File: src/rtl/dual_timer_scheduler.sv
// dual_timer_scheduler
//   Two serial requesters share one countdown engine. Each channel hunts for
//   the start pattern 1101 on its data bit. It then shifts in a 4-bit delay
//   (MSB first) and requests the engine. A round-robin arbiter hands the
//   engine out. The engine counts (delay+1)*TICKS cycles, and the channel then
//   holds done until it is acknowledged.
//
// Ports
//   clk        : sole clock, rising edge
//   reset      : synchronous, active-high; clears all state
//   data[1:0]  : serial input bit per channel
//   ack[1:0]   : per-channel acknowledge, honoured only in DONE
//   pending    : channel waiting for the engine
//   counting   : channel owning the running engine (one-hot or zero)
//   done       : channel finished, waiting for ack
//   active_ch  : channel owning the engine, 0 when idle
//   count      : remaining delay units of the running job, 0 when idle
//
// Per-channel states
//   state   | meaning
//   --------+---------------------------------------------------------
//   S_IDLE  | hunting for 1101 in the serial stream (overlap allowed)
//   S_SHIFT | capturing the 4 delay bits, MSB first
//   S_PEND  | delay captured, waiting for an engine grant
//   S_RUN   | engine counting for this channel
//   S_DONE  | job finished, done asserted until ack

module dual_timer_scheduler #(
  parameter int TICKS = 1000
) (
  input  logic       clk,
  input  logic       reset,
  input  logic [1:0] data,
  input  logic [1:0] ack,
  output logic [1:0] pending,
  output logic [1:0] counting,
  output logic [1:0] done,
  output logic       active_ch,
  output logic [3:0] count
);

  localparam int TW = $clog2(TICKS);
  localparam logic [TW-1:0] TICK_LAST = TW'(TICKS - 1);

  typedef enum logic [2:0] {
    S_IDLE,
    S_SHIFT,
    S_PEND,
    S_RUN,
    S_DONE
  } ch_state_t;

  ch_state_t       state_q [2];
  ch_state_t       state_d [2];
  // Three previous bits; together with the current bit they form the
  // 4-bit search window.
  logic [2:0]      hist_q  [2];
  logic [1:0]      bit_cnt_q [2];
  logic [3:0]      delay_q [2];

  logic [TW-1:0]   tick_q;
  logic [3:0]      remaining_q;
  logic            rr_ptr_q;

  logic            run_any;
  logic            last_cycle;
  logic            engine_free;
  logic            pend0;
  logic            pend1;
  logic            grant_valid;
  logic            grant_ch;

  // Arbitration. The engine is treated as free during the final cycle of
  // the running job, so a waiting channel starts on the very next cycle and
  // the engine never sits idle while a request is pending.
  always_comb begin
    run_any     = (state_q[0] == S_RUN) || (state_q[1] == S_RUN);
    last_cycle  = run_any && (tick_q == TICK_LAST) && (remaining_q == 4'd0);
    engine_free = !run_any || last_cycle;
    pend0       = (state_q[0] == S_PEND);
    pend1       = (state_q[1] == S_PEND);
    grant_valid = engine_free && (pend0 || pend1);
    grant_ch    = (pend0 && pend1) ? rr_ptr_q : pend1;
  end

  // State register
  always_ff @(posedge clk) begin
    for (int c = 0; c < 2; c++) begin
      if (reset) state_q[c] <= S_IDLE;
      else       state_q[c] <= state_d[c];
    end
  end

  // Next-state logic
  always_comb begin
    for (int c = 0; c < 2; c++) begin
      state_d[c] = state_q[c];
      case (state_q[c])
        S_IDLE:  if ({hist_q[c], data[c]} == 4'b1101) state_d[c] = S_SHIFT;
        S_SHIFT: if (bit_cnt_q[c] == 2'd3) state_d[c] = S_PEND;
        S_PEND:  if (grant_valid && (grant_ch == c[0])) state_d[c] = S_RUN;
        S_RUN:   if (last_cycle) state_d[c] = S_DONE;
        S_DONE:  if (ack[c]) state_d[c] = S_IDLE;
        default: state_d[c] = S_IDLE;
      endcase
    end
  end

  // Outputs, decoded from registered state only
  always_comb begin
    pending   = 2'b00;
    counting  = 2'b00;
    done      = 2'b00;
    for (int c = 0; c < 2; c++) begin
      pending[c]  = (state_q[c] == S_PEND);
      counting[c] = (state_q[c] == S_RUN);
      done[c]     = (state_q[c] == S_DONE);
    end
    active_ch = (state_q[1] == S_RUN);
    count     = run_any ? remaining_q : 4'd0;
  end

  // Per-channel datapath: pattern history and delay shift register
  always_ff @(posedge clk) begin
    for (int c = 0; c < 2; c++) begin
      if (reset) begin
        hist_q[c]    <= 3'd0;
        bit_cnt_q[c] <= 2'd0;
        delay_q[c]   <= 4'd0;
      end else begin
        case (state_q[c])
          S_IDLE: begin
            bit_cnt_q[c] <= 2'd0;
            if (state_d[c] == S_SHIFT) hist_q[c] <= 3'd0;
            else                       hist_q[c] <= {hist_q[c][1:0], data[c]};
          end
          S_SHIFT: begin
            delay_q[c]   <= {delay_q[c][2:0], data[c]};
            bit_cnt_q[c] <= bit_cnt_q[c] + 2'd1;
          end
          S_DONE: if (ack[c]) hist_q[c] <= 3'd0;
          default: ;
        endcase
      end
    end
  end

  // Shared engine. A grant takes priority over the final-cycle wrap so that
  // a back-to-back job loads its own delay.
  always_ff @(posedge clk) begin
    if (reset) begin
      tick_q      <= '0;
      remaining_q <= 4'd0;
      rr_ptr_q    <= 1'b0;
    end else if (grant_valid) begin
      tick_q      <= '0;
      remaining_q <= delay_q[grant_ch];
      rr_ptr_q    <= ~grant_ch;
    end else if (run_any) begin
      if (tick_q == TICK_LAST) begin
        tick_q <= '0;
        if (remaining_q != 4'd0) remaining_q <= remaining_q - 4'd1;
      end else begin
        tick_q <= tick_q + TW'(1);
      end
    end
  end

endmodule

File: config.mk
export PLATFORM = ihp-sg13g2
export DESIGN_NAME = dual_timer_scheduler
export DESIGN_NICKNAME = d
export VERILOG_FILES = /design/src/rtl/dual_timer_scheduler.sv
export SDC_FILE = /design/constraint.sdc
export NUM_CORES = 1
export LEC_CHECK = 0
export BUFFER_PORTS_ARGS = -buffer_cell sg13g2_buf_1
export CAP_MARGIN = 10
export CORE_MARGIN = 18
export CORE_UTILIZATION = 64
export DETAILED_ROUTE_END_ITERATION = 12
export GPL_TIMING_DRIVEN = 0
export MAX_ROUTING_LAYER = Metal4
export PLACE_DENSITY = 0.87
export SETUP_SLACK_MARGIN = 0.15
export SYNTH_ARGS = -nofsm -noshare
export SYNTH_HDL_FRONTEND = slang
export SYNTH_SLANG_ARGS = --single-unit
export TNS_END_PERCENT = 20
File: constraint.sdc
create_clock -name clk -period 3.2 [get_ports clk]
set_clock_uncertainty 0.2 [all_clocks]
set_input_delay 0.64 -clock clk [delete_from_list [all_inputs] [get_ports clk]]
set_output_delay 0.64 -clock clk [all_outputs]
set_load 0.005 [all_outputs]
File: ihp-sg13g2_excerpts/config.mk
# Some lines of ihp-sg13g2/config.mk
# The design's config.mk overrides what is set with ?=.
export DONT_USE_CELLS += \
sg13g2_lgcp_1 \
sg13g2_sighold \
sg13g2_slgcp_1 \
sg13g2_dfrbp_2
export IO_PLACER_V ?= Metal2
export IO_PLACER_H ?= Metal3
export MIN_ROUTING_LAYER    ?= Metal2
export MAX_ROUTING_LAYER    ?= Metal5
File: ihp-sg13g2_excerpts/tech.lef
# Some lines of ihp-sg13g2/lef/sg13g2_tech.lef
LAYER Metal1
  TYPE ROUTING ;
  DIRECTION HORIZONTAL ;
  PITCH 0.42 ;
  WIDTH 0.16 ;
END Metal1
LAYER Metal2
  TYPE ROUTING ;
  DIRECTION VERTICAL ;
  PITCH 0.48 ;
  WIDTH 0.20 ;
END Metal2
LAYER Metal3
  TYPE ROUTING ;
  DIRECTION HORIZONTAL ;
  PITCH 0.42 ;
  WIDTH 0.20 ;
END Metal3
LAYER Metal4
  TYPE ROUTING ;
  DIRECTION VERTICAL ;
  PITCH 0.48 ;
  WIDTH 0.20 ;
END Metal4
LAYER Metal5
  TYPE ROUTING ;
  DIRECTION HORIZONTAL ;
  PITCH 0.42 ;
  WIDTH 0.20 ;
END Metal5
# Some lines of ihp-sg13g2/lef/sg13g2_stdcell.lef
SITE CoreSite
  CLASS CORE ;
  SIZE 0.48 BY 3.78 ;
END CoreSite
File: ihp-sg13g2_excerpts/setRC.tcl
# Some lines of ihp-sg13g2/setRC.tcl
# kohm/um and pF/um, for estimates until the routed wires are extracted.
set_layer_rc -layer Metal2 -resistance 2.53519E-03 -capacitance 1.69121E-04
set_layer_rc -layer Metal3 -resistance 1.54329E-03 -capacitance 1.82832E-04
set_layer_rc -layer Metal4 -resistance 6.31424E-04 -capacitance 1.66454E-04
set_layer_rc -layer Metal5 -resistance 6.84051E-04 -capacitance 8.57431E-05
set_wire_rc -signal -resistance 2.07259E-03 -capacitance 1.73072E-04
set_wire_rc -clock -resistance 2.48603E-03 -capacitance 1.44812E-04
File: ihp-sg13g2_excerpts/cells.lib
/* An excerpt, not the whole library; the values are those that the flow read. It holds, for a
   selection of cell families, the type with the most instances after synthesis of the first run.
   Some cells of the worst setup path after layout of the first run are included. Delay tables are
   given for some arcs of that path. Further tables are examples, with their first few index points
   only. Other cells, attributes and tables are omitted. */
/* ihp-sg13g2/lib/sg13g2_stdcell_typ_1p20V_25C.lib */
library (sg13g2_stdcell_typ_1p20V_25C) {
  delay_model : table_lookup;
  capacitive_load_unit (1,pf);
  leakage_power_unit : "1pW";
  time_unit : "1ns";
  voltage_unit : "1V";
  nom_temperature : 25;
  nom_voltage : 1.2;
  operating_conditions (sg13g2_stdcell_typ_1p20V_25C) {
    process : 1;
    temperature : 25;
    voltage : 1.2;
  }
  lu_table_template (TIMING_DELAY_7x7ds1) {
    variable_1 : input_net_transition;
    variable_2 : total_output_net_capacitance;
  }
  power_lut_template (passive_POWER_7x1ds1) {
    variable_1 : input_transition_time;
  }
  cell (sg13g2_a22oi_1) {
    area : 10.8486;
    cell_leakage_power : 138.865;
    pin (Y) {
      direction : "output";
      function : "!((A1*A2)+(B1*B2))";
    }
    pin (A1) {
      direction : "input";
      capacitance : 0.00310361;
    }
    pin (A2) {
      direction : "input";
      capacitance : 0.00309569;
    }
    pin (B1) {
      direction : "input";
      capacitance : 0.00303787;
    }
    pin (B2) {
      direction : "input";
      capacitance : 0.00301539;
    }
  }
  cell (sg13g2_dfrbpq_1) {
    area : 48.9888;
    cell_leakage_power : 510.516;
    pin (Q) {
      direction : "output";
      function : "IQ";
      timing () {
        related_pin : "CLK";
        timing_sense : non_unate;
        timing_type : rising_edge;
        cell_fall (TIMING_DELAY_7x7ds1) {
          index_1 ("0.0186, 0.0966, 0.174, 0.3294, 0.6408, 1.263, 2.5074");
          index_2 ("0.001, 0.0234, 0.039, 0.0648, 0.108, 0.18, 0.3");
          values ( \
            "0.154285, 0.209118, 0.243731, 0.300859, 0.396453, 0.555453, 0.820278", \
            "0.191894, 0.246853, 0.281603, 0.338701, 0.434144, 0.593605, 0.857955", \
            "0.217177, 0.272107, 0.306819, 0.363899, 0.459339, 0.618299, 0.883161", \
            "0.253708, 0.308658, 0.343414, 0.400468, 0.495945, 0.654813, 0.919667", \
            "0.304544, 0.359502, 0.394272, 0.451322, 0.546755, 0.705678, 0.97054", \
            "0.373717, 0.428682, 0.463415, 0.520528, 0.615938, 0.774976, 1.03977", \
            "0.460282, 0.51517, 0.549932, 0.607023, 0.702482, 0.861511, 1.12629" \
          );
        }
      }
    }
    pin (CLK) {
      direction : "input";
      capacitance : 0.00276968;
      internal_power () {
        rise_power (passive_POWER_7x1ds1) {
          index_1 ("0.0186, 0.0966");
          values ( \
            "0.0110468, 0.0106605" \
          );
        }
      }
    }
    pin (D) {
      direction : "input";
      capacitance : 0.00141962;
    }
    pin (RESET_B) {
      direction : "input";
      capacitance : 0.00508666;
    }
    ff (IQ,IQN) {
      clear : "RESET_B'";
      clocked_on : "CLK";
      next_state : "D";
    }
  }
  cell (sg13g2_inv_1) {
    area : 5.4432;
    cell_leakage_power : 63.0032;
    pin (Y) {
      direction : "output";
      function : "!(A)";
    }
    pin (A) {
      direction : "input";
      capacitance : 0.00286745;
    }
  }
  cell (sg13g2_nand2_1) {
    area : 7.2576;
    cell_leakage_power : 81.2456;
    pin (Y) {
      direction : "output";
      function : "!(A*B)";
      timing () {
        related_pin : "A";
        timing_sense : negative_unate;
        timing_type : combinational;
        cell_rise (TIMING_DELAY_7x7ds1) {
          index_1 ("0.0186, 0.0966, 0.174, 0.3294, 0.6408, 1.263, 2.5074");
          index_2 ("0.001, 0.0234, 0.039, 0.0648, 0.108, 0.18, 0.3");
          values ( \
            "0.022718, 0.0868603, 0.130096, 0.20142, 0.320847, 0.520133, 0.85146", \
            "0.0437056, 0.129513, 0.174291, 0.246105, 0.365471, 0.565524, 0.89649", \
            "0.0541793, 0.163308, 0.213434, 0.287968, 0.407899, 0.606988, 0.938816", \
            "0.0673349, 0.215685, 0.278617, 0.36541, 0.493274, 0.695091, 1.0268", \
            "0.0822709, 0.29173, 0.37664, 0.49014, 0.644312, 0.865312, 1.20561", \
            "0.0964593, 0.388683, 0.511224, 0.665425, 0.871485, 1.1448, 1.53076", \
            "0.10454, 0.507495, 0.681373, 0.905076, 1.19194, 1.56387, 2.05647" \
          );
        }
      }
    }
    pin (A) {
      direction : "input";
      capacitance : 0.00288593;
    }
    pin (B) {
      direction : "input";
      capacitance : 0.00297812;
    }
  }
  cell (sg13g2_nor2_1) {
    area : 7.2576;
    cell_leakage_power : 82.9235;
    pin (Y) {
      direction : "output";
      function : "!(A+B)";
    }
    pin (A) {
      direction : "input";
      capacitance : 0.00304068;
    }
    pin (B) {
      direction : "input";
      capacitance : 0.00291906;
    }
  }
}
## The excerpt's cells in the synthesized netlist of the first run

Instances and area:

| library cell | number | area of all instances (um^2) |
|---|---|---|
| dfrbpq_1 | 39 | 1910.6 |
| nand2_1 | 29 | 210.5 |
| nor2_1 | 26 | 188.7 |
| a22oi_1 | 17 | 184.4 |
| inv_1 | 17 | 92.5 |
| other types (24) | 117 | 1226.5 |
| total | 245 | 3813.2 |

## Worst setup path after layout of the first run, arc by arc

Loads are pin plus wire capacitance. Wire resistance can move a delay away from a plain table lookup.

- Path kind: register to output
- Launch clock arrival: 0.2217 ns

Arc by arc:

| library cell | arc | transitions | wire delay to the input (ns) | input slew (ns) | output load (pF) | arc delay (ns) |
|---|---|---|---|---|---|---|
| dfrbpq_1 | CLK -> Q | rise -> fall | 0.0000 | 0.0413 | 0.0104 | 0.1881 |
| buf_8 | A -> X | fall -> fall | 0.0001 | 0.0404 | 0.0107 | 0.0768 |
| buf_1 | A -> X | fall -> fall | 0.0002 | 0.0204 | 0.0338 | 0.1316 |
| nand3b_1 | A_N -> Y | fall -> fall | 0.0002 | 0.1100 | 0.0190 | 0.2220 |
| nand2_1 | A -> Y | fall -> rise | 0.0002 | 0.1793 | 0.0087 | 0.0924 |
| buf_4 | A -> X | rise -> rise | 0.0001 | 0.0789 | 0.0147 | 0.1144 |
| buf_1 | A -> X | rise -> rise | 0.0001 | 0.0338 | 0.0359 | 0.1567 |
| and2_1 | B -> X | rise -> rise | 0.0005 | 0.1517 | 0.0027 | 0.1222 |
| buf_1 | A -> X | rise -> rise | 0.0000 | 0.0282 | 0.0072 | 0.0719 |

- Arrival time: 1.3992 ns
- Data required time: 2.3600 ns
- Slack: 0.9608 ns

==> out/summary.log, run 1 <==
INFO  clock_tree     clk_path_buf_depth=2
INFO  power          intPower=0.769mW
INFO  floorplan      design.die.area=12800µm²
INFO  detailed_routing route.antenna.remaining_nets=0
INFO  layout         design_area=4390µm²
INFO  synth          yosysWarnings=1
INFO  layout         fin_util=75.7%
INFO  power          power_density=203nW/µm²
INFO  critical_path  crit_path_top_delay_cell=nand3b_1
INFO  clock_tree     cts.repair_timing.setup_buffer_count=0
INFO  synth          seq_area_frac_synth=50.1%
INFO  critical_path  reg2reg_to=tick_q[7]$_SDFFE_PP0P_
INFO  clock_tree     worstSkewPairLatency=220ps
INFO  power          switching_share=13.6%
INFO  sta            layout_worst_path_cycle_share=70.0%
INFO  grt            globalRouteOverflowTotal=0
INFO  floorplan      count_of_pins_on_the_block_boundary=17
INFO  placed_design  dp.final_hpwl=4840µm
INFO  critical_path  critical_path.n_buffers_inverters=5
INFO  clock_tree     cts.hold.buffers_added=0
INFO  power          seq_power_share=74.4%
INFO  floorplan      rows=20
INFO  sta            summed_negative_setup_slack_over_all_endpoints=0ps
INFO  placed_design  gp_routability_congestion=0.588
INFO  sta            clock.fmax=0.447GHz
INFO  flow_run       drv_cap=0
INFO  sta            drv_fanout=0
INFO  clock_tree     ctsHtreeMaxLevel=3
INFO  critical_path  critPathMostFrequentCell=buf_1
INFO  floorplan      well_tap_count=0
INFO  sta            hold_violations=0
INFO  critical_path  cp_data_arrival_time=1400ps
INFO  critical_path  critPathTopFamily=buffers and inverters
INFO  grt            track_usage=10.5%
INFO  placed_design  placed_cells_incl_taps=306
INFO  critical_path  cp-startpoint=state_q[0][2]$_SDFF_PP0_
INFO  layout         design.final.nets=323
INFO  grt            antenna_found_initial=0
INFO  detailed_routing initialDrtViolationCount=107
INFO  synth          postSynthAreaPerCell=15.6µm²
INFO  critical_path  number_of_cells_traversed_by_the_worst_register_to_register_path=9
INFO  detailed_routing route.final.wire_length=6130µm
INFO  clock_tree     clock_slew_seen_by_the_registers_of_the_worst_setup_and_hold_paths=40ps
INFO  critical_path  crit_fanout=8
INFO  layout         antenna-diode-count=0
INFO  critical_path  r2r_slack=1390ps
INFO  floorplan      design.core.area=5810µm²
INFO  synth          syn-instance-count=245
INFO  grt            grt_start_max_net_pins=9
INFO  layout         fillCellCount=269
INFO  placed_design  pre_cts_slack=1170ps
INFO  placed_design  placement.io_buffers=16
INFO  critical_path  worst_setup_path_endpoint=count[2]
INFO  clock_tree     clk_root_buffer_cell=buf_4
INFO  critical_path  worst_r2r_startpoint=state_q[0][2]$_SDFF_PP0_
INFO  sta            final_critical_path_setup_slack=961ps
INFO  layout         final_cell_mix=39 x dfrbpq_1, 39 x tiehi, 29 x nand2_1, 29 x buf_1, 26 x nor2_1
INFO  sta            grt_setup_unrepaired=false
INFO  sta            tightestPinTransition=317ps
INFO  power          share_comb_of_total_power=1.9%
INFO  critical_path  worst-path-stages=8
INFO  critical_path  critPathMaxStageDelay=220ps
INFO  clock_tree     tritoncts=built
INFO  sta            slew_headroom=87.3%
INFO  critical_path  worst-endpoint-required=2360ps
INFO  detailed_routing wire_per_inst=19.4µm
INFO  floorplan      initial_utilization=65.7%
INFO  detailed_routing detail_route.first_pass.iterations=4
INFO  grt            grt_first_pass_wirelength=10600µm
INFO  synth          yosys_register_bits=39
INFO  floorplan      die_h=113µm
INFO  synth          synth.lib_cells_used.distinct=29
INFO  layout         stdcell_count=316
INFO  layout         multi_input_area=1690µm²
INFO  clock_tree     tritoncts.num_buffers=9
INFO  floorplan      die_w=113µm
INFO  critical_path  setup.worst_path.start_class=flop
INFO  sta            setup_viol=0
INFO  detailed_routing viasPerCell=5.67
INFO  critical_path  criticalPathCategory=reg2out
INFO  power          vdd_drop_max=1.67mV
INFO  clock_tree     post_cts_resized=0
INFO  placed_design  placed_cell_area=4260µm²
INFO  power          clockPowerShare=23.6%
INFO  clock_tree     clock_sinks=39
INFO  power          power_leakage=107nW
INFO  critical_path  critical_path.endpoint_type=output port
INFO  sta            timing_max_transition_violations_final=0
INFO  power          power_switching=0.121mW
INFO  layout         layout-area-overhead-vs-synth=15.2%
INFO  grt            vias_in_the_first_global_route=1857
INFO  sta            timing.final.crit_period=2240ps
INFO  layout         register_area=1910µm²
INFO  layout         proportion_of_layout_cells_with_a_drive_suffix_above_1=5.06%
INFO  synth          synth_area=3810µm²
INFO  hold_path      hold_path_class=reg2reg
INFO  detailed_routing vias=1792
INFO  critical_path  crit_chain=buf_8 -> buf_1 -> nand3b_1 -> nand2_1 -> buf_4 -> buf_1 -> and2_1 -> buf_1
INFO  detailed_routing drc=0
INFO  outcome        run_status=finished, final reports clean
cell type report:
class                   instances  area share, %
clock buffers                   9           2.97
clock inverters                 1          0.124
multi-input cells             178           38.5
flip-flops and latches         39           43.5
plain buffers                  10           2.60
tie cells                      39           6.44
repair buffers                 23           3.80
inverters                      17           2.11
tightest hold or removal path: cells and delay by family, from the launching register on:
kind             cells  cell delay [ps]
AO/OA/AOI/OAI        1               50
AND/OR/NAND/NOR      1               40
flip-flops           1              190
Yosys cell counts:
cell type,n,area [µm²]
o21ai_1,11,99.8
dfrbpq_1,39,1910
tiehi,1,7.26
buf_2,1,9.07
nor2_1,26,189
nor3_1,4,36.3
buf_4,1,14.5
xor2_1,7,102
buf_8,2,47.2
or2_1,2,18.1
inv_1,17,92.5
nor2b_1,12,109
or4_1,2,29.0
a22oi_1,17,184
nand4_1,4,43.5
nand3b_1,2,25.4
nand2_1,29,210
nor2_2,1,10.9
and4_2,1,16.3
nand3_1,18,163
and2_1,11,99.8
a21oi_1,17,154
nor4_1,2,21.8
or3_1,1,12.7
xnor2_1,4,58.1
a21oi_2,1,14.5
mux2_1,4,72.6
nand2b_1,2,18.1
buf_1,6,43.5
flip-flops by register name, summed over array words and instances, names as in the netlist:
name         flops
tick_q          10
delay_q          8
hist_q           6
state_q          6
bit_cnt_q        4
remaining_q      4
rr_ptr_q         1
through the flow:
| stage | hold WS (ps) | power [mW] |
|---|---|---|
| after CTS | 116 | 0.894 |
| final | 114 | 0.890 |
| after floorplan | 75.7 | 0.681 |
| after global placement | 89.6 | 0.686 |
| after global routing | 140 | 0.917 |
| after detailed placement | 105 | 0.687 |
power groups by stage:
stage / sequential (mW) / combinational, mW / clock, mW
2_1_floorplan: 0.670 / 0.0107 / 0
3_3_place_gp: 0.671 / 0.0152 / 0
3_5_place_dp: 0.671 / 0.0162 / 0
4_1_cts: 0.663 / 0.0163 / 0.215
5_1_grt: 0.662 / 0.0202 / 0.235
6_report: 0.663 / 0.0173 / 0.210
layer usage:
layer / up-vias / GRT usage (%) / wire [µm]
Metal4: 0 / 0.266 / 359
Metal1: 964 / - / -
Metal3: 65 / 10.7 / 2410
Metal2: 763 / 20.6 / 3370
Metal5: - / - / 0
worst min path at each step:
stage                                            from                          end  depth (start not counted)
final                     delay_q[1][2]$_SDFFCE_PN0P_  delay_q[1][2]$_SDFFCE_PN0P_                          2
after global routing            rr_ptr_q$_SDFFE_PP0P_        rr_ptr_q$_SDFFE_PP0P_                          2
after CTS                       rr_ptr_q$_SDFFE_PP0P_        rr_ptr_q$_SDFFE_PP0P_                          2
after detailed placement        rr_ptr_q$_SDFFE_PP0P_        rr_ptr_q$_SDFFE_PP0P_                          2
after global placement    delay_q[1][3]$_SDFFCE_PN0P_  delay_q[1][3]$_SDFFCE_PN0P_                          2
after floorplan           delay_q[0][3]$_SDFFCE_PN0P_  delay_q[0][3]$_SDFFCE_PN0P_                          2
logic make-up after synthesis:
kind of cell	Yosys count	synth area share [%]
AO/OA/AOI/OAI	46	11.9
multiplexers	4	1.90
AND/OR/NAND/NOR	117	26.3
XOR/XNOR	11	4.19
flip-flops	39	50.1
other	1	0.190
buffers and inverters	27	5.42
Note: power is estimated with default switching activity, not from simulation.
==> run 2: changes to the inputs <==
- CORE_UTILIZATION: 64 -> 59
- PLACE_DENSITY: 0.87 -> 0.81
- clock period: 3.2 -> 2.1 ns (I/O delays scaled with it)
==> out/summary.log, run 2 (synthesis results as in run 1) <==
INFO  outcome        run_status=finished, final reports clean
INFO  placed_design  gp_routability_congestion=0.577
INFO  power          power_switching=0.187mW
INFO  hold_path      hold_path_class=reg2reg
INFO  clock_tree     clock_sinks=39
INFO  clock_tree     clock_slew_seen_by_the_registers_of_the_worst_setup_and_hold_paths=40ps
INFO  floorplan      die_w=116µm
INFO  grt            use_metal2=19.2%
INFO  critical_path  cp_data_arrival_time=1190ps
INFO  power          seq_power_share=74.3%
INFO  power          intPower=1.17mW
INFO  critical_path  criticalPathCategory=reg2out
INFO  detailed_routing initialDrtViolationCount=57
INFO  sta            timing.final.crit_period=1810ps
INFO  critical_path  worst-endpoint-required=1480ps
INFO  sta            grt_setup_unrepaired=false
INFO  sta            drv_fanout=0
INFO  power          power_leakage=137nW
INFO  detailed_routing route.antenna.remaining_nets=0
INFO  critical_path  critPathMaxStageDelay=190ps
INFO  sta            setup_viol=0
INFO  detailed_routing wire_per_inst=19.3µm
INFO  critical_path  critPathTopFamily=buffers and inverters
INFO  sta            clock.fmax=0.553GHz
INFO  critical_path  critPathMostFrequentCell=buf_4
INFO  critical_path  crit_fanout=8
INFO  clock_tree     tritoncts=built
INFO  grt            grt_first_pass_wirelength=10200µm
INFO  layout         proportion_of_layout_cells_with_a_drive_suffix_above_1=5.99%
INFO  critical_path  crit_path_top_delay_cell=dfrbpq_1
INFO  layout         antenna-diode-count=0
INFO  clock_tree     clk_path_buf_depth=2
INFO  clock_tree     cts.hold.buffers_added=0
INFO  placed_design  placed_cells_incl_taps=306
INFO  power          vdd_drop_max=2.18mV
INFO  power          share_comb_of_total_power=1.9%
INFO  grt            antenna_found_initial=0
INFO  grt            top_usage_layer=Metal2
INFO  floorplan      die_h=116µm
INFO  power          clockPowerShare=23.8%
INFO  floorplan      design.die.area=13500µm²
INFO  critical_path  critical_path.n_buffers_inverters=5
INFO  detailed_routing detail_route.wirelength.metal2=3580µm
INFO  grt            grt_util_metal4=0%
INFO  clock_tree     tritoncts.num_buffers=9
INFO  layout         design_area=4420µm²
INFO  detailed_routing route.metal3.wl=2330µm
INFO  flow_run       drv_cap=0
INFO  floorplan      well_tap_count=0
INFO  layout         reg.largest.list=tick_q (10), delay_q (8)
INFO  layout         stdcell_count=317
INFO  layout         flip_flop_count_of_the_largest_register_all_copies_and_words_added=10
INFO  grt            grtUsagemetal3=8.82%
INFO  placed_design  dp.final_hpwl=4740µm
INFO  detailed_routing vias=1786
INFO  clock_tree     ctsHtreeMaxLevel=3
INFO  floorplan      count_of_pins_on_the_block_boundary=17
INFO  grt            vias_in_the_first_global_route=1762
INFO  sta            layout_worst_path_cycle_share=86.1%
INFO  layout         layout-area-overhead-vs-synth=15.8%
INFO  power          power_density=308nW/µm²
INFO  layout         registers.top_by_ff_count=tick_q
INFO  clock_tree     clk_root_buffer_cell=buf_4
INFO  placed_design  placed_cell_area=4260µm²
INFO  grt            globalRouteOverflowTotal=0
INFO  floorplan      initial_utilization=59.9%
INFO  sta            slew_headroom=88.7%
INFO  grt            grt_start_max_net_pins=9
INFO  critical_path  setup.worst_path.start_class=flop
INFO  placed_design  placement.io_buffers=16
INFO  layout         design.final.nets=324
INFO  sta            hold_violations=0
INFO  detailed_routing route.final.wire_length=6110µm
INFO  sta            timing_max_transition_violations_final=0
INFO  clock_tree     worstSkewPairLatency=230ps
INFO  detailed_routing metal4_layer_wire_length_in_the_routed_design=202µm
INFO  floorplan      rows=21
INFO  detailed_routing drc=0
INFO  power          switching_share=13.8%
INFO  layout         final_cell_mix=39 x dfrbpq_1, 39 x tiehi, 28 x nand2_1, 28 x buf_1, 26 x nor2_1
INFO  critical_path  critical_path.endpoint_type=output port
INFO  sta            summed_negative_setup_slack_over_all_endpoints=0ps
INFO  critical_path  crit_chain=buf_8 -> buf_4 -> nand3b_1 -> nand2_2 -> buf_4 -> buf_4 -> and2_1 -> buf_1
INFO  detailed_routing viasPerCell=5.63
INFO  floorplan      design.core.area=6360µm²
INFO  sta            tightestPinTransition=284ps
INFO  detailed_routing detail_route.first_pass.iterations=4
INFO  grt            track_usage=9.28%
## run 2: timing repair
| action | in CTS | in global routing |
|---|---|---|
| setup buffers | 1 | 0 |
| gates resized for setup | 1 | 4 |
| cloned | 0 | 0 |
| pin swaps | 0 | 0 |
| hold endpoints to repair | 0 | 0 |
| endpoints found under the setup margin | 2 | 2 |
## run 2: tightest hold or removal path, cell delays in order, from the launching register on
cell and delay, ps:
dfrbpq_1 190, nand2_1 40, a21oi_1 50
## run 2: final timing paths
path | slack (ps) | end | startpoint | cells past startpoint
setup / recovery | 290 | count[1] | state_q[0][2]$_SDFF_PP0_ | 8
hold / removal | 110 | delay_q[1][3]$_SDFFCE_PN0P_ | delay_q[1][2]$_SDFFCE_PN0P_ | 2
setup reg to reg | 440 | tick_q[0]$_SDFFE_PP0P_ | tick_q[1]$_SDFFE_PP0P_ | 8
hold reg to reg | 110 | delay_q[1][3]$_SDFFCE_PN0P_ | delay_q[1][2]$_SDFFCE_PN0P_ | 2
## run 2: cell type report
class	count	area [µm²]
Buffer	10	114
Clock buffer	9	131
Clock inverter	1	5.44
Fill cell	331	1950
Inverter	17	92.5
Multi-Input combinational cell	178	1690
Sequential cell	39	1910
Tie cell	39	283
Timing Repair Buffer	24	189
## run 2: power by group through the flow
stage	logic, mW	clock network, mW	registers, mW
after floorplan	0.0163	0	1.02
after global placement	0.0236	0	1.02
after detailed placement	0.0248	0	1.02
after CTS	0.0249	0.331	1.01
after global routing	0.0298	0.360	1.01
final	0.0259	0.323	1.01
## run 2: routing by layer
layer   share of wire [%]  up-vias
Metal1                  -      965
Metal2                 59      785
Metal3                 38       36
Metal4                3.3        0
Metal5                  0        -
## run 2: per-stage QoR
stage | util, % | total power, mW | hold slack, ps | setup WS, ps
floorplan | - | 1.04 | 75.7 | 729
global placement | 66.1 | 1.05 | 92.2 | 598
detailed placement | 66.9 | 1.05 | 99.5 | 256
CTS | 69.2 | 1.37 | 112 | 163
global route | 69.4 | 1.40 | 136 | 167
finish | 69.4 | 1.36 | 111 | 292
==> run 3: changes to the inputs <==
- CORE_UTILIZATION: 59 -> 61
- CTS_BUF_LIST: default -> sg13g2_buf_8
- CTS_CLUSTER_SIZE: default -> 5
- PLACE_DENSITY: 0.81 -> 0.83
- SLEW_MARGIN: default -> 20
==> out/summary.log, run 3 (synthesis results as in run 1) <==
INFO  power          vdd_drop_max=2.96mV
INFO  sta            hold_violations=0
INFO  detailed_routing route.final.wire_length=6130µm
INFO  sta            slew_headroom=87.9%
INFO  critical_path  critical_path.n_buffers_inverters=5
INFO  floorplan      count_of_pins_on_the_block_boundary=17
INFO  layout         reg.largest.list=tick_q (10), delay_q (8)
INFO  clock_tree     clk_path_buf_depth=2
INFO  power          power_density=344nW/µm²
INFO  critical_path  reg2reg_to=tick_q[9]$_SDFFE_PP0P_
INFO  layout         antenna-diode-count=0
INFO  sta            final_critical_path_setup_slack=278ps
INFO  detailed_routing viasPerCell=5.68
INFO  detailed_routing route.antenna.remaining_nets=0
INFO  critical_path  worst_setup_path_endpoint=count[1]
INFO  critical_path  cp_data_arrival_time=1200ps
INFO  sta            timing_max_transition_violations_final=0
INFO  critical_path  worst-endpoint-required=1480ps
INFO  layout         fillCellCount=285
INFO  grt            antenna_found_initial=0
INFO  clock_tree     clock_sinks=39
INFO  clock_tree     tritoncts.num_buffers=9
INFO  detailed_routing drc=0
INFO  layout         final_cell_mix=39 x dfrbpq_1, 39 x tiehi, 29 x nand2_1, 29 x buf_1, 26 x nor2_1
INFO  flow_run       drv_cap=0
INFO  hold_path      worstHoldPathCells=2
INFO  placed_design  gp_routability_congestion=0.588
INFO  critical_path  crit_fanout=8
INFO  hold_path      hold_path_class=reg2reg
INFO  floorplan      die_h=115µm
INFO  critical_path  setup.worst_path.start_class=flop
INFO  sta            grt_setup_unrepaired=false
INFO  layout         registers.top_by_ff_count=tick_q
INFO  grt            vias_in_the_first_global_route=1779
INFO  clock_tree     worstSkewPairLatency=170ps
INFO  critical_path  crit_path_top_delay_cell=dfrbpq_1
INFO  clock_tree     clock_slew_seen_by_the_registers_of_the_worst_setup_and_hold_paths=30ps
INFO  placed_design  dp.final_hpwl=4660µm
INFO  critical_path  critPathTopFamily=buffers and inverters
INFO  placed_design  pre_cts_slack=283ps
INFO  critical_path  critical_path.endpoint_type=output port
INFO  placed_design  placement.io_buffers=16
INFO  critical_path  criticalPathCategory=reg2out
INFO  critical_path  worst-path-stages=8
INFO  critical_path  number_of_cells_traversed_by_the_worst_register_to_register_path=9
INFO  sta            layout_worst_path_cycle_share=86.8%
INFO  sta            setup_viol=0
INFO  grt            grt_start_max_net_pins=9
INFO  outcome        run_status=finished, final reports clean
INFO  grt            globalRouteOverflowTotal=0
INFO  floorplan      die_w=115µm
INFO  clock_tree     clk_root_buffer_cell=buf_8
INFO  grt            grt_first_pass_wirelength=10100µm
INFO  grt            track_usage=9.90%
INFO  detailed_routing detail_route.first_pass.iterations=4
INFO  critical_path  critPathMaxStageDelay=180ps
INFO  clock_tree     tritoncts=built
INFO  critical_path  cp-startpoint=state_q[0][2]$_SDFF_PP0_
INFO  detailed_routing vias=1802
INFO  critical_path  crit_chain=buf_8 -> buf_1 -> nand3b_1 -> nand2_1 -> buf_4 -> buf_2 -> and2_1 -> buf_1
INFO  floorplan      rows=20
INFO  critical_path  critPathMostFrequentCell=buf_1
INFO  floorplan      design.die.area=13200µm²
INFO  critical_path  worst_r2r_startpoint=state_q[0][2]$_SDFF_PP0_
INFO  layout         flip_flop_count_of_the_largest_register_all_copies_and_words_added=10
INFO  sta            drv_fanout=0
INFO  critical_path  r2r_slack=410ps
INFO  sta            tightestPinTransition=304ps
INFO  sta            summed_negative_setup_slack_over_all_endpoints=0ps
INFO  detailed_routing wire_per_inst=19.3µm
INFO  floorplan      design.core.area=5950µm²
INFO  layout         layout-area-overhead-vs-synth=17.6%
INFO  layout         design.final.nets=324
INFO  power          power_leakage=111nW
INFO  clock_tree     ctsHtreeMaxLevel=3
INFO  detailed_routing initialDrtViolationCount=115
INFO  layout         proportion_of_layout_cells_with_a_drive_suffix_above_1=5.36%
INFO  floorplan      well_tap_count=0
INFO  sta            clock.fmax=0.549GHz
INFO  floorplan      initial_utilization=64.1%
INFO  sta            timing.final.crit_period=1820ps
INFO  power          finalPower=1.54mW
## run 3: changes by cell type in the layout (fill, tap and decap cells not counted)
cell	before	now
buf_4	12	1
buf_8	2	11
buf_1	28	29
buf_2	1	2
nand2_1	28	29
nand2_2	1	0
## run 3: through the flow
step | utilization (%) | hold WS (ps) | cell area [µm²] | instances
3_5_place_dp | 71.5 | 96.6 | 4260 | 306
4_1_cts | 75.3 | 104 | 4480 | 317
3_3_place_gp | 70.7 | 89.8 | 4210 | 299
5_1_grt | 75.3 | 125 | 4480 | 317
6_report | 75.3 | 102 | 4480 | 317
2_1_floorplan | - | 75.7 | 4090 | 283
## run 3: worst reg2reg max path, stage by stage, from the launching register on
cell and delay, ps:
dfrbpq_1 180, buf_8 70, buf_1 130, nand3b_1 160, buf_1 130, a21oi_2 120
and4_2 250, nand4_1 150, xor2_1 130, nor2_2 50
## run 3: where the power goes
part,switching [mW],internal (mW)
clock network,0.188,0.315
registers,0.00206,1.01
logic,0.0206,0.00540
## run 3: final cells by class
type                       count  area, µm²  area share (%)
sequential                    39       1910            42.6
multi-input combinational    178       1690            37.7
tie                           39        283            6.31
clock buffer                   9        212            4.73
timing repair buffer          24        176            3.93
buffer                        10        114            2.55
inverter                      17       92.5            2.06
clock inverter                 1       5.44           0.121
## run 3: timing repair
item	in CTS	in global routing
setup buffers	1	0
setup endpoints to repair	2	2
hold buffers	0	0
resized for setup	0	1
## run 3: worst min path at each step
stage                           startpoint                     endpoint  slack [ps]
2_1_floorplan  delay_q[0][3]$_SDFFCE_PN0P_  delay_q[0][3]$_SDFFCE_PN0P_          80
3_3_place_gp   delay_q[1][3]$_SDFFCE_PN0P_  delay_q[1][3]$_SDFFCE_PN0P_          90
3_5_place_dp   delay_q[1][3]$_SDFFCE_PN0P_  delay_q[1][3]$_SDFFCE_PN0P_         100
4_1_cts        delay_q[1][3]$_SDFFCE_PN0P_  delay_q[1][3]$_SDFFCE_PN0P_         100
5_1_grt              rr_ptr_q$_SDFFE_PP0P_        rr_ptr_q$_SDFFE_PP0P_         130
6_report             rr_ptr_q$_SDFFE_PP0P_        rr_ptr_q$_SDFFE_PP0P_         100
## run 3: per-layer routing
layer   routed length, µm  part of all wire (%)  GRT usage [%]
Metal5                  0                     0              -
Metal4                345                   5.6          0.257
Metal3               2440                    40           10.0
Metal2               3350                    55           19.3
